==> config.mk <==
export PLATFORM = asap7
export DESIGN_NAME = sonar_capture_sequencer
export DESIGN_NICKNAME = d
export VERILOG_FILES = /design/src/rtl/sonar_capture_sequencer.sv
export SDC_FILE = /design/constraint.sdc
export NUM_CORES = 1
export LEC_CHECK = 0
export ABC_CLOCK_PERIOD_IN_PS = 340
export BUFFER_PORTS_ARGS = -buffer_cell BUFx3_ASAP7_75t_R
export CAP_MARGIN = 20
export CORE_AREA = 2 2 11.4 11.6
export CORNER = TC
export CTS_CLUSTER_SIZE = 10
export DETAILED_ROUTE_END_ITERATION = 10
export DIE_AREA = 0 0 13.4 13.6
export PLACE_DENSITY = 0.8
export SYNTH_ARGS = -nofsm -noshare
export SYNTH_HDL_FRONTEND = slang
export SYNTH_SLANG_ARGS = --single-unit
==> constraint.sdc <==
# times in ps, capacitances in fF
create_clock -name clk -period 340 [get_ports clk]
set_input_delay 85 -clock clk [delete_from_list [all_inputs] [get_ports clk]]
set_output_delay 85 -clock clk [all_outputs]
set_load 10 [all_outputs]
==> src/rtl/sonar_capture_sequencer.sv <==
// ---------------------------------------------------------------------------
// sonar_capture_sequencer
//
// Sequences ADC sample capture into a ping-pong (dual-bank) sample RAM that
// feeds the LCD trace renderer. One bank is filled while the display reads
// the other. Banks swap only on a display frame boundary, so the renderer
// never reads the bank being written. A hysteretic rising-edge trigger is
// searched for in every capture and its position is published with the
// read bank.
//
// Ports:
//   clk           system clock, all logic on the rising edge
//   rst           synchronous reset, active-high
//   sample_valid  one-cycle strobe, new ADC sample present
//   sample        unsigned ADC sample, valid with sample_valid
//   frame_start   one-cycle pulse at display frame start
//   wr_en         RAM write enable (one cycle after an accepted strobe)
//   wr_addr       {write bank, in-bank address}
//   wr_data       RAM write data
//   rd_bank       bank the display reads (complement of the write bank)
//   trig_pos      trigger address inside the rd_bank capture
//   trig_found    1 = trig_pos is a real trigger, 0 = default PRETRIG
//   drop_cnt      saturating count of samples dropped while awaiting a swap
// ---------------------------------------------------------------------------
module sonar_capture_sequencer #(
   parameter int unsigned ADDR_W  = 11,
   parameter int unsigned DATA_W  = 8,
   parameter int unsigned PRETRIG = 400,
   parameter int unsigned THRESH  = 128,
   parameter int unsigned HYST    = 16
) (
   input  logic              clk,
   input  logic              rst,
   input  logic              sample_valid,
   input  logic [DATA_W-1:0] sample,
   input  logic              frame_start,
   output logic              wr_en,
   output logic [ADDR_W:0]   wr_addr,
   output logic [DATA_W-1:0] wr_data,
   output logic              rd_bank,
   output logic [ADDR_W-1:0] trig_pos,
   output logic              trig_found,
   output logic [7:0]        drop_cnt
);

   // One extra bit so THRESH may equal 2^DATA_W without wrapping.
   localparam int unsigned CMP_W   = DATA_W + 1;
   // Re-arm level saturates at zero when HYST exceeds THRESH.
   localparam int unsigned ARM_LVL = (THRESH > HYST) ? (THRESH - HYST) : 0;

   localparam logic [CMP_W-1:0]  THRESH_C  = CMP_W'(THRESH);
   localparam logic [CMP_W-1:0]  ARM_C     = CMP_W'(ARM_LVL);
   localparam logic [ADDR_W-1:0] PRETRIG_A = ADDR_W'(PRETRIG);
   localparam logic [ADDR_W-1:0] ADDR_MAX  = '1;
   localparam logic [7:0]        DROP_MAX  = 8'hFF;

   typedef enum logic {
      S_FILL,
      S_WAIT
   } state_t;

   state_t              state_q, state_n;
   logic                wbank_q, wbank_n;
   logic [ADDR_W-1:0]   addr_q, addr_n;
   logic                armed_q, armed_n;
   logic                pend_found_q, pend_found_n;
   logic [ADDR_W-1:0]   pend_pos_q, pend_pos_n;

   logic                wr_en_n;
   logic [ADDR_W:0]     wr_addr_n;
   logic [DATA_W-1:0]   wr_data_n;
   logic                rd_bank_n;
   logic [ADDR_W-1:0]   trig_pos_n;
   logic                trig_found_n;
   logic [7:0]          drop_cnt_n;

   logic [CMP_W-1:0]    samp_ext;

   assign samp_ext = {1'b0, sample};

   // State and output registers.
   always_ff @(posedge clk) begin
      if (rst) begin
         state_q      <= S_FILL;
         wbank_q      <= 1'b0;
         addr_q       <= '0;
         armed_q      <= 1'b0;
         pend_found_q <= 1'b0;
         pend_pos_q   <= '0;
         wr_en        <= 1'b0;
         wr_addr      <= '0;
         wr_data      <= '0;
         rd_bank      <= 1'b1;
         trig_pos     <= PRETRIG_A;
         trig_found   <= 1'b0;
         drop_cnt     <= 8'd0;
      end else begin
         state_q      <= state_n;
         wbank_q      <= wbank_n;
         addr_q       <= addr_n;
         armed_q      <= armed_n;
         pend_found_q <= pend_found_n;
         pend_pos_q   <= pend_pos_n;
         wr_en        <= wr_en_n;
         wr_addr      <= wr_addr_n;
         wr_data      <= wr_data_n;
         rd_bank      <= rd_bank_n;
         trig_pos     <= trig_pos_n;
         trig_found   <= trig_found_n;
         drop_cnt     <= drop_cnt_n;
      end
   end

   // Next-state, capture, trigger search and bank swap.
   always_comb begin
      state_n      = state_q;
      wbank_n      = wbank_q;
      addr_n       = addr_q;
      armed_n      = armed_q;
      pend_found_n = pend_found_q;
      pend_pos_n   = pend_pos_q;
      wr_en_n      = 1'b0;
      wr_addr_n    = wr_addr;
      wr_data_n    = wr_data;
      rd_bank_n    = rd_bank;
      trig_pos_n   = trig_pos;
      trig_found_n = trig_found;
      drop_cnt_n   = drop_cnt;

      case (state_q)
         S_FILL: begin
            // frame_start is deliberately ignored while filling.
            if (sample_valid) begin
               wr_en_n   = 1'b1;
               wr_addr_n = {wbank_q, addr_q};
               wr_data_n = sample;

               // Address parks at the top of the bank until the swap.
               if (addr_q == ADDR_MAX) begin
                  state_n = S_WAIT;
               end else begin
                  addr_n = addr_q + ADDR_W'(1);
               end

               // Hysteretic edge: low sample arms, armed crossing fires.
               // A crossing before PRETRIG still consumes the arm.
               if (samp_ext < ARM_C) begin
                  armed_n = 1'b1;
               end else if (armed_q && (samp_ext >= THRESH_C)) begin
                  armed_n = 1'b0;
                  if ((addr_q >= PRETRIG_A) && !pend_found_q) begin
                     pend_found_n = 1'b1;
                     pend_pos_n   = addr_q;
                  end
               end
            end
         end

         S_WAIT: begin
            if (frame_start) begin
               // Swap: publish the finished bank and its trigger. A
               // coincident strobe is dropped without being counted.
               wbank_n      = ~wbank_q;
               rd_bank_n    = wbank_q;
               trig_pos_n   = pend_found_q ? pend_pos_q : PRETRIG_A;
               trig_found_n = pend_found_q;
               pend_found_n = 1'b0;
               armed_n      = 1'b0;
               addr_n       = '0;
               drop_cnt_n   = 8'd0;
               state_n      = S_FILL;
            end else if (sample_valid && (drop_cnt != DROP_MAX)) begin
               drop_cnt_n = drop_cnt + 8'd1;
            end
         end

         default: begin
            state_n = S_FILL;
         end
      endcase
   end

endmodule

# Yosys cells after proc, flatten, opt, wreduce, memory -nomap -nowiden
# Cells that the tools add are included.
[totals] regBits=68 latchBits=0 mem_bits_rw=0 rom_bits=0 input_bits=12 n_memories=0
[classes] add_sub_neg=2 n_mul=0 div_mod_pow=0 order_cmp=3 n_eq_ne=9 n_shift=0 mux=22 bitwise=3 n_reduce_logical=13
[op_table] operator="$mux 11" n=4
[op_table] operator="$pmux 11 s2" n=1
[op_table] operator="$mux 8" n=2
[op_table] operator="$mux 1" n=12
[op_table] operator="$ne 2x2->1 const B" n=6
[op_table] operator="$add 11x1->11 const B" n=1
[op_table] operator="$eq 11x11->1 const B" n=1
[op_table] operator="$ge 11x9->1 const B" n=1
[op_table] operator="$reduce_and 5->1" n=2
[op_table] operator="$add 8x1->8 const B" n=1
[op_table] operator="$ge 8x8->1 const B" n=1
[op_table] operator="$lt 8x7->1 const B" n=1
[op_table] operator="$ne 8x8->1 const B" n=1
[op_table] operator="$pmux 1 s2" n=3
[op_table] operator="$reduce_and 2->1" n=3
[op_table] operator="$reduce_and 3->1" n=2
[op_table] operator="$logic_and 1x1->1" n=3
[op_table] operator="$ne 3x3->1 const B" n=1
[op_table] operator="$not 1->1" n=3
[op_table] operator="$reduce_bool 2->1" n=1
[op_table] operator="$reduce_or 2->1" n=1
[op_table] operator="$logic_not 1->1" n=1

# Logic depth before layout (Yosys ltp)
# Gate-level depths: netlist of the first run.
[logic_depth] word_depth=7 depth_mapped=8 ltp_nobuf=5

# Worst setup path after synthesis of the first run
# No wires, ideal clock.
[synth_path] path_type="in2reg" startpoint="input sample[7]" endpoint="register pend_pos_q[0]" setup_ps=20.1 t_arrival_ps=243.2 setup_slack_ps=76.7 stages=7 n_path_buf=2 cell_sequence="INVx1 OR3x1 OR3x1 BUFx6f BUFx12f NAND2x1 OA211x2"
[synth_via] elab_chain_cells=3
[synth_rtl] element="start, declared" line="35" source="input logic [DATA_W-1:0] sample,"
[synth_rtl] element="$ge 8x8->1 / $lt 8x7->1 (equally long branches)" line="149, 147"
[synth_rtl] element="$logic_and 1x1->1 / $not 1->1 (equally long branches)"
[synth_rtl] element="$reduce_and 5->1 (no source line) *"
[synth_rtl] element="end signal, assigned" line="103" source="pend_pos_q <= pend_pos_n;"
[synth_rtl] element="end, declared" line="67" source="logic [ADDR_W-1:0] pend_pos_q, pend_pos_n;"
# Every way passes the cells marked *; elsewhere a longest branch is shown, timed or not.
# A chain may end at the register's enable or synchronous reset.

# Final worst setup path of the first run
[layout_path] startpoint="register drop_cnt[0]" endpoint="output drop_cnt[0]"
[layout_lines] element="start, declared" line="43" source="output logic [7:0] drop_cnt"
[layout_lines] element="start signal, assigned" line="110" source="drop_cnt <= drop_cnt_n;"
# No word-level cell between the ends.

==> flow_summary.toml, run 1 <==
[clock_tree]
hold_buffers = 0
cts_setup_buffers = 0
cts_max_level = 3
clk_latency_ps = 64
cts_root_buf = "BUFx2"
path_clk_slew_ps = 35
ctsLongestPathBuffers = 2
cts_tree = "built"
cts_buffers = 9
post_cts_resized = 0
clock-sinks = 68

[critical_path]
critical-path-top-delay-family = "flip-flops"
cp_max_fo = 7
crit_slowest_cell = "DFFHQNx1"
startpoint_type = "flop"
cp_cell_sequence = "INVx1, BUFx3"
cpPeakStageDelay_ps = 77
path_class = "reg -> out"
critPathCaptureType = "output port"
cp.arrival_ps = 210
critPathRequiredTime_ps = 255
critPathBufInv = 2

[logic_synthesis]
yosysUniqueCellTypes = 32
ys_async_sr_fraction_pct = 0
synth-seq-cells = 68
synth_area_sq_um = 42.4
yosys.area_share.simple_pct = 18.3
synth_fa_ha_area_share_pct = 0
synth_compound_area_share_pct = 23.5
syn_nets = 332
yosysSeqAreaShare_pct = 46.8
synth_flop_cell = "DFFHQNx1"
avgSynthCellArea_sq_um = 0.132
synth_xor_area_share_pct = 0.792
synth_comb_area_leader = "compound AO/OA/AOI/OAI gates"
yosys_warnings = 1
synth_cells = 320

[layout]
mostFrequentLayoutCells = "68 x DFFHQNx1, 65 x INVx1, 57 x BUFx3"
drive_gt1_share_pct = 37.9
area_growth_pct = 17.2
diodes = 0
fin_area_sq_um = 49.7
utilization_pct = 57.9
layout_commonest_cell = "DFFHQNx1"
nets = 384

[pwr]
netSwitchingFraction_pct = 26.4
p_comb_share_pct = 11.0
p_switching_uw = 123
p_int_uw = 341
power_density_mw_per_mm2 = 9340
p_clk_share_pct = 36.7
power_frac_seq_pct = 52.3
p_leak_uw = 0.0472
peakVddDrop_mv = 2.86

[placement]
dpl.hpwl_microns = 593
placed_area_sq_um = 47.9
portBuffers = 53
place.gp.congestion = 0.554

[route]
ant_nets = 0
drt_wl_total_microns = 785
drtIter0Drc = 100
routed-via-count = 2809
viasPerCell = 6.31
post_drt_wl_per_cell_microns = 1.76
firstDrtPassIters = 3
drcViolationCount = 0

[global_routing]
track_usage_pct = 5.36
grt_max_degree = 38
grt_pass1_vias = 2676
overflow = 0
grt_pass1_wl_mm = 1.28

[sta]
skew_ps = 5.89
period_share_pct = 86.6
maxSlewHeadroom_pct = 59.8
worst_pin_slew_ps = 129
hold_ws_ps = 39.1
rsz0062_at_grt = "false"
hold_viol = 0
drv_slew = 0
setup_viol_count_final = 0
fmax_mhz = 3390
period_needed_ps = 295
setup_tns_ps = 0

[floorplanning]
die_area_sq_um = 182
die_height_microns = 13.6
ios = 54
start_util_pct = 49.4
fp.dieW_microns = 13.4
core_sq_um = 85.8
std_cell_rows = 34

[worst_hold_path]
hp-class = "in -> reg"

[flow_run]
maxCapViolCount = 0

[run_status]
status = "finished, final reports clean"
[per-layer routing]
metal	wire length (microns)	global-route usage (%)	vias to the layer above
M7	0	0	-
M2	317	11.7	1459
M1	-	-	1172
M5	31	2.01	0
M6	0	0	0
M3	367	10.2	142
M4	69	2.28	36
[sequential cells by signal (all words and copies together), names as in the netlist]
register and cells:
wr_data 8, pend_found_q 1, trig_found 1, addr_q 11, pend_pos_q 11, wr_en 1
state_q 1, rd_bank 1, drop_cnt 8, wbank_q 1, armed_q 1, wr_addr 12
trig_pos 11
[cells by family after synthesis]
logic type / count (synthesis)
AOI/OAI and AO/OA: 85
xor gates and xnor gates: 2
buffers and inverters: 82
DFF: 68
and+or+nand+nor: 83
[path summary, 6_finish.rpt]
kind / startpoint / end / slack [ps] / cells past startpoint
hold / removal: rst / drop_cnt[2] / 39 / 2
setup reg to reg: state_q / pend_pos_q[8] / 53 / 5
hold reg to reg: pend_pos_q[10] / trig_pos[10] / 49 / 1
setup / recovery: drop_cnt[0] / drop_cnt[0] / 45 / 2
[layout make-up]
| class | count | area (sq um) |
|---|---|---|
| Sequential cell | 68 | 19.8 |
| Clock inverter | 3 | 0.277 |
| Multi-Input combinational cell | 170 | 18.1 |
| Timing Repair Buffer | 58 | 5.13 |
| Clock buffer | 13 | 1.53 |
| Tap cell | 68 | 1.98 |
| Inverter | 65 | 2.84 |
| Fill cell | 448 | 36.1 |
[through the flow]
step	setup slack [ps]	power (uW)	std cells
after floorplan	76.7	292	320
after global placement	37.8	304	429
after detailed placement	34.2	304	429
after CTS	43.9	466	445
after global routing	33.1	476	445
final	45.4	464	445
[power by group through the flow]
| stage | logic (uW) | registers [uW] | clock network (uW) |
|---|---|---|---|
| floorplan | 38.9 | 253 | 0 |
| global placement | 51.0 | 253 | 0 |
| detailed placement | 51.2 | 253 | 0 |
| CTS | 51.4 | 243 | 172 |
| global route | 53.0 | 243 | 180 |
| finish | 50.8 | 243 | 170 |
[Yosys cell counts, types with 6 or more instances]
master    number  area [sq um]
DFFHQNx1      68          19.8
INVx1         65          2.84
OA211x2       37          4.32
NAND2x1       24          2.10
BUFx2         13         0.948
OR2x2         12          1.05
AO21x1        11         0.962
OR3x1          9         0.787
AND2x2         8         0.700
OAI21x1        8         0.933
OAI22x1        8          1.17
OR4x1          8         0.816
AND3x1         7         0.612
AOI21x1        6         0.700
NOR2x1         6         0.525
OA21x2         6         0.612
[worst register-to-register path: stages (launching register included)]
cell	delay (ps)
DFFHQNx1	86
NAND2x2	16
OR3x1	39
OR3x1	77
NAND2x1	27
OA211x2	30
No activity file was read; power rests on OpenSTA's default activity.
==> run 2: changes to the inputs <==
GPL_TIMING_DRIVEN = 0   (was unset)
==> run 2 against run 1 <==
  * Combinational power rose by 3%
  * Global-route usage up 0.28 points
  * Utilization rose by 1.7 points
  * Clock power rose by 18%
  * Final cell count grew 2.7%
  * Maximum frequency grew 0.15%
  * Highest routed layer unchanged
  * Setup slack better by 0.44 ps
  * Design area up 3.0%
  * Power up 6.8%
  * Sequential power about the same
  * Critical endpoint unchanged
==> flow_summary.toml, run 2 (synthesis results as in run 1) <==
[run_status]
status = "finished, final reports clean"

[global_routing]
grt_pass1_wl_mm = 1.34
track_usage_pct = 5.63
grt_max_degree = 13
overflow = 0
grt_pass1_vias = 2734

[layout]
nFillCells = 455
drive_gt1_share_pct = 39.8
register_area_sq_um = 19.8
multiInputGateArea_sq_um = 18.1
largest-register = "wr_addr"
nets = 396
area_growth_pct = 20.7
mostFrequentLayoutCells = "68 x DFFHQNx1, 65 x INVx1, 53 x BUFx3"
layout_commonest_cell = "DFFHQNx1"
largest_register_ffs = 12
diodes = 0
fin_area_sq_um = 51.1

[critical_path]
critPathCaptureType = "output port"
path_class = "reg -> out"
startpoint_type = "flop"
critPathRequiredTime_ps = 255
cp.arrival_ps = 209
cp_max_fo = 7

[clock_tree]
cts_root_buf = "BUFx2"
cts_buffers = 9
path_clk_slew_ps = 36
clock-sinks = 68
clk_latency_ps = 65
cts_max_level = 3
hold_buffers = 0
cts_tree = "built"
post_cts_resized = 0
ctsLongestPathBuffers = 2
cts_setup_buffers = 0

[route]
viasPerCell = 6.50
drcViolationCount = 0
wl_m3_microns = 380
routed-via-count = 2970
firstDrtPassIters = 4
drt_wl_total_microns = 834
wl_m4_microns = 81
drtIter0Drc = 68
ant_nets = 0
post_drt_wl_per_cell_microns = 1.82
wl_m2_microns = 336

[pwr]
p_int_uw = 369
netSwitchingFraction_pct = 25.5
power_frac_seq_pct = 49.0
p_comb_share_pct = 10.5
p_leak_uw = 0.0500
p_clk_share_pct = 40.5
peakVddDrop_mv = 2.97
power_density_mw_per_mm2 = 9690
p_switching_uw = 126

[placement]
place.gp.congestion = 0.554
dpl.hpwl_microns = 627
portBuffers = 53
placed_area_sq_um = 49.0

[sta]
fmax_mhz = 3400
period_needed_ps = 294
hold_viol = 0
setup_viol_count_final = 0
setup_tns_ps = 0
maxSlewHeadroom_pct = 77.5
rsz0062_at_grt = "false"
skew_ps = 6.57
drv_slew = 0
period_share_pct = 86.5
worst_pin_slew_ps = 72.1

[floorplanning]
start_util_pct = 49.4
die_height_microns = 13.6
std_cell_rows = 34
fp.dieW_microns = 13.4
core_sq_um = 85.8
ios = 54
die_area_sq_um = 182

[worst_hold_path]
hp-class = "reg -> reg"

[flow_run]
maxCapViolCount = 0
[run 2: per-layer routing]
layer	part of all wire (%)	vias up	global-route usage, %
M1	-	1197	-
M2	40	1553	12.9
M3	46	185	10.4
M4	9.7	35	1.74
M5	4.2	0	2.51
M6	0	0	0
M7	0	-	0
[run 2: through the flow]
step                total power (uW)  instances  setup WS, ps  hold WS (ps)  utilization (%)
floorplan                        292        320          76.7          51.0                -
global placement                 305        441          44.3          52.1             57.1
detailed placement               306        441          44.8          52.5             57.1
CTS                              497        457          44.2          50.5             59.6
global route                     506        457          34.6          50.9             59.6
finish                           496        457          45.9          51.1             59.6
[run 2: power groups by stage]
stage	logic [uW]	clock network (uW)	registers, uW
finish	52.2	201	243
global route	54.3	209	243
CTS	52.5	202	243
detailed placement	52.5	0	253
global placement	52.1	0	253
floorplan	38.9	0	253
[run 2: final cells by class]
class,instances,area share (%)
clock buffers,14,3.85
plain buffers,17,3.17
flip-flops and latches,68,38.8
inverters,65,5.56
well taps,68,3.88
clock inverters,2,0.371
multi-input cells,170,35.3
repair buffers,53,9.07
[run 2: critical path: stages (launching register included)]
cell and delay (ps):
DFFHQNx1 77, INVx1 30, BUFx3 37
[run 2: final timing paths]
path	start	slack (ps)	depth (start not counted)	endpoint
setup / recovery	drop_cnt[0]	46	2	drop_cnt[0]
hold / removal	pend_pos_q[6]	51	1	trig_pos[6]
setup reg to reg	addr_q[1]	60	5	state_q
hold reg to reg	pend_pos_q[6]	51	1	trig_pos[6]
==> run 3: changes to the inputs <==
--- a/config.mk
+++ b/config.mk
@@ -6,14 +6,15 @@
 export NUM_CORES = 1
 export LEC_CHECK = 0
+export ABC_AREA = 1
 export ABC_CLOCK_PERIOD_IN_PS = 340
 export BUFFER_PORTS_ARGS = -buffer_cell BUFx3_ASAP7_75t_R
 export CAP_MARGIN = 20
-export CORE_AREA = 2 2 11.4 11.6
+export CORE_AREA = 2 2 12 12.2
 export CORNER = TC
 export CTS_CLUSTER_SIZE = 10
 export DETAILED_ROUTE_END_ITERATION = 10
-export DIE_AREA = 0 0 13.4 13.6
+export DIE_AREA = 0 0 14 14.2
 export GPL_TIMING_DRIVEN = 0
-export PLACE_DENSITY = 0.8
+export PLACE_DENSITY = 0.81
 export SYNTH_ARGS = -nofsm -noshare
 export SYNTH_HDL_FRONTEND = slang
==> constraint.sdc (replaced) <==
# times in ps, capacitances in fF
create_clock -name clk -period 340 [get_ports clk]
set_input_delay 34 -clock clk [delete_from_list [all_inputs] [get_ports clk]]
set_output_delay 34 -clock clk [all_outputs]
set_load 10 [all_outputs]
==> run 3 against run 2 <==
  * Combinational power rose by 25%
  * Die area grew 9.1%
  * Flip-flop and latch count unchanged
  * Maximum frequency grew 9.0%
  * Largest cell class is now multi-input gates
==> flow_summary.toml, run 3 <==
[worst_hold_path]
worstHoldEndpoint = "wr_en"
hp-class = "in -> reg"
min_path_cells = 3
worstHoldStart = "sample_valid"

[route]
viasPerCell = 6.19
wl_m2_microns = 399
drtIter0Drc = 53
firstDrtPassIters = 4
routed-via-count = 3391
ant_nets = 0
wl_m3_microns = 438
wl_m4_microns = 75
post_drt_wl_per_cell_microns = 1.71
drcViolationCount = 0
drt_wl_total_microns = 939

[sta]
period_share_pct = 79.3
period_needed_ps = 270
setup_tns_ps = 0
skew_ps = 5.74
drv_slew = 0
fmax_mhz = 3710
hold_viol = 0
setup_viol_count_final = 0
hold_ws_ps = 6.08
worst_pin_slew_ps = 103
maxSlewHeadroom_pct = 67.8
rsz0062_at_grt = "false"

[pwr]
p_switching_uw = 121
p_comb_share_pct = 14.7
power_density_mw_per_mm2 = 7620
p_int_uw = 323
power_frac_seq_pct = 54.7
p_clk_share_pct = 30.6
netSwitchingFraction_pct = 27.2
p_leak_uw = 0.0559
peakVddDrop_mv = 2.49

[logic_synthesis]
synth-seq-cells = 68
yosysTopAreaCell = "DFFHQNx1"
avgSynthCellArea_sq_um = 0.125
synthTopCellsByArea = "DFFHQNx1 41%, OA21x2 9.0%, AOI21x1 6.7%, NAND2x1 6.6%, INVx1 6.4%"
yosysUniqueCellTypes = 26
ys_async_sr_fraction_pct = 0
syn_nets = 402
synth_area_sq_um = 48.9
yosys_warnings = 1
synth_common_cells = "71 x INVx1, 68 x DFFHQNx1, 43 x OA21x2"
yosysMostFrequentCell = "INVx1"
synth_flop_cell = "DFFHQNx1"
yosysSeqAreaShare_pct = 40.6
synth_top_cell_area_share_pct = 40.6
synth_cells = 390

[global_routing]
grt_max_degree = 11
grt_pass1_vias = 3253
track_usage_pct = 5.91
overflow = 0
grt_pass1_wl_mm = 1.53

[critical_path]
reg2reg_to = "addr_q[1]"
critPathRequiredTime_ps = 389
cp.arrival_ps = 319
rrSetupSlack_ps = 70
path_class = "reg -> reg"
r2r_cells = 6
r2r_start = "addr_q[0]"
startpoint_type = "flop"
cp_max_fo = 9
critPathCaptureType = "flop"

[layout]
fin_area_sq_um = 58.2
largest_register_ffs = 12
nFillCells = 531
mostFrequentLayoutCells = "71 x INVx1, 68 x DFFHQNx1, 52 x BUFx3"
largest-register = "wr_addr"
register_area_sq_um = 19.8
diodes = 0
nets = 484
layout_commonest_cell = "INVx1"
multiInputGateArea_sq_um = 24.1
area_growth_pct = 19.1
drive_gt1_share_pct = 38.4
utilization_pct = 58.6

[clock_tree]
cts_buffers = 9
hold_buffers = 11
cts_root_buf = "BUFx2"
clock-sinks = 68
clk_latency_ps = 64
cts_tree = "built"
ctsLongestPathBuffers = 2
post_cts_resized = 0
cts_setup_buffers = 0
cts_max_level = 3
path_clk_slew_ps = 33

[placement]
place.gp.congestion = 0.579
placed_area_sq_um = 55.6
portBuffers = 52
dpl.hpwl_microns = 726

[floorplanning]
std_cell_rows = 37
core_sq_um = 99.3
die_area_sq_um = 199
start_util_pct = 49.2
die_height_microns = 14.2
ios = 54
fp.dieW_microns = 14

[run_status]
status = "finished, final reports clean"

[flow_run]
maxCapViolCount = 0
==> run 3: cell count changes after synthesis, moves of 8 or more <==
cell and change:
NAND2x1 +13, OR4x1 -8, OR2x2 -12, OA21x2 +37, AOI21x1 +22, NOR2x1 +29
OAI21x1 +12, AND2x2 +12, OA211x2 -34, OAI22x1 -8
==> run 3: per-stage QoR <==
stage               cells  total power (uW)  setup slack, ps
floorplan             390               300             92.1
global placement      516               314             75.0
detailed placement    516               315             71.8
CTS                   540               444             72.7
global route          548               456             60.7
finish                548               443             70.3
==> run 3: final cells by class <==
cell class                      instances  share of cell area (%)
Multi-Input combinational cell        230                    41.4
Sequential cell                        68                    34.1
Timing Repair Buffer                   71                    10.2
Inverter                               77                    6.09
Tap cell                               74                    3.71
Buffer                                 15                    2.40
Clock buffer                           12                    2.03
Clock inverter                          1                   0.125
==> run 3: routing by layer <==
metal  global-route usage, %  vias up  part of all wire (%)
M7                         0        -                     0
M6                         0        0                     0
M5                      1.90        0                   2.7
M4                      2.18       32                   8.0
M3                      11.5      147                    47
M2                      13.3     1821                    42
M1                         -     1391                     -
==> run 3: worst max path at each step <==
stage,start,to,slack (ps),depth (start not counted)
final,addr_q[0],addr_q[1],70,6
after global routing,drop_cnt[0],drop_cnt[2],61,6
after CTS,addr_q[0],addr_q[1],73,6
after detailed placement,drop_cnt[0],drop_cnt[1],72,6
after global placement,drop_cnt[0],drop_cnt[1],75,6
after floorplan,drop_cnt[0],drop_cnt[1],92,6
==> run 3: kinds of logic (layout without fill, tap and decap cells) <==
logic type | after synthesis | in the layout | share of synthesized area, %
flops | 68 | 68 | 40.6
buf+inv | 92 | 176 | 10.1
simple gates | 120 | 120 | 24.4
compound gates | 110 | 110 | 24.9
==> run 3: power groups by stage <==
| stage | clock (uW) | combinational (uW) | sequential, uW |
|---|---|---|---|
| after floorplan | 0 | 47.5 | 253 |
| after detailed placement | 0 | 61.6 | 253 |
| after CTS | 137 | 64.0 | 243 |
| after global routing | 146 | 67.6 | 243 |
| final | 136 | 65.0 | 243 |
| after global placement | 0 | 61.1 | 253 |
==> run 3: critical path: stages (launching register included) <==
cell      delay [ps]
DFFHQNx1          77
NOR2x2            34
NAND3x1           38
OAI21x1           28
NAND3x2           40
NAND2x1           20
AOI21x1           14
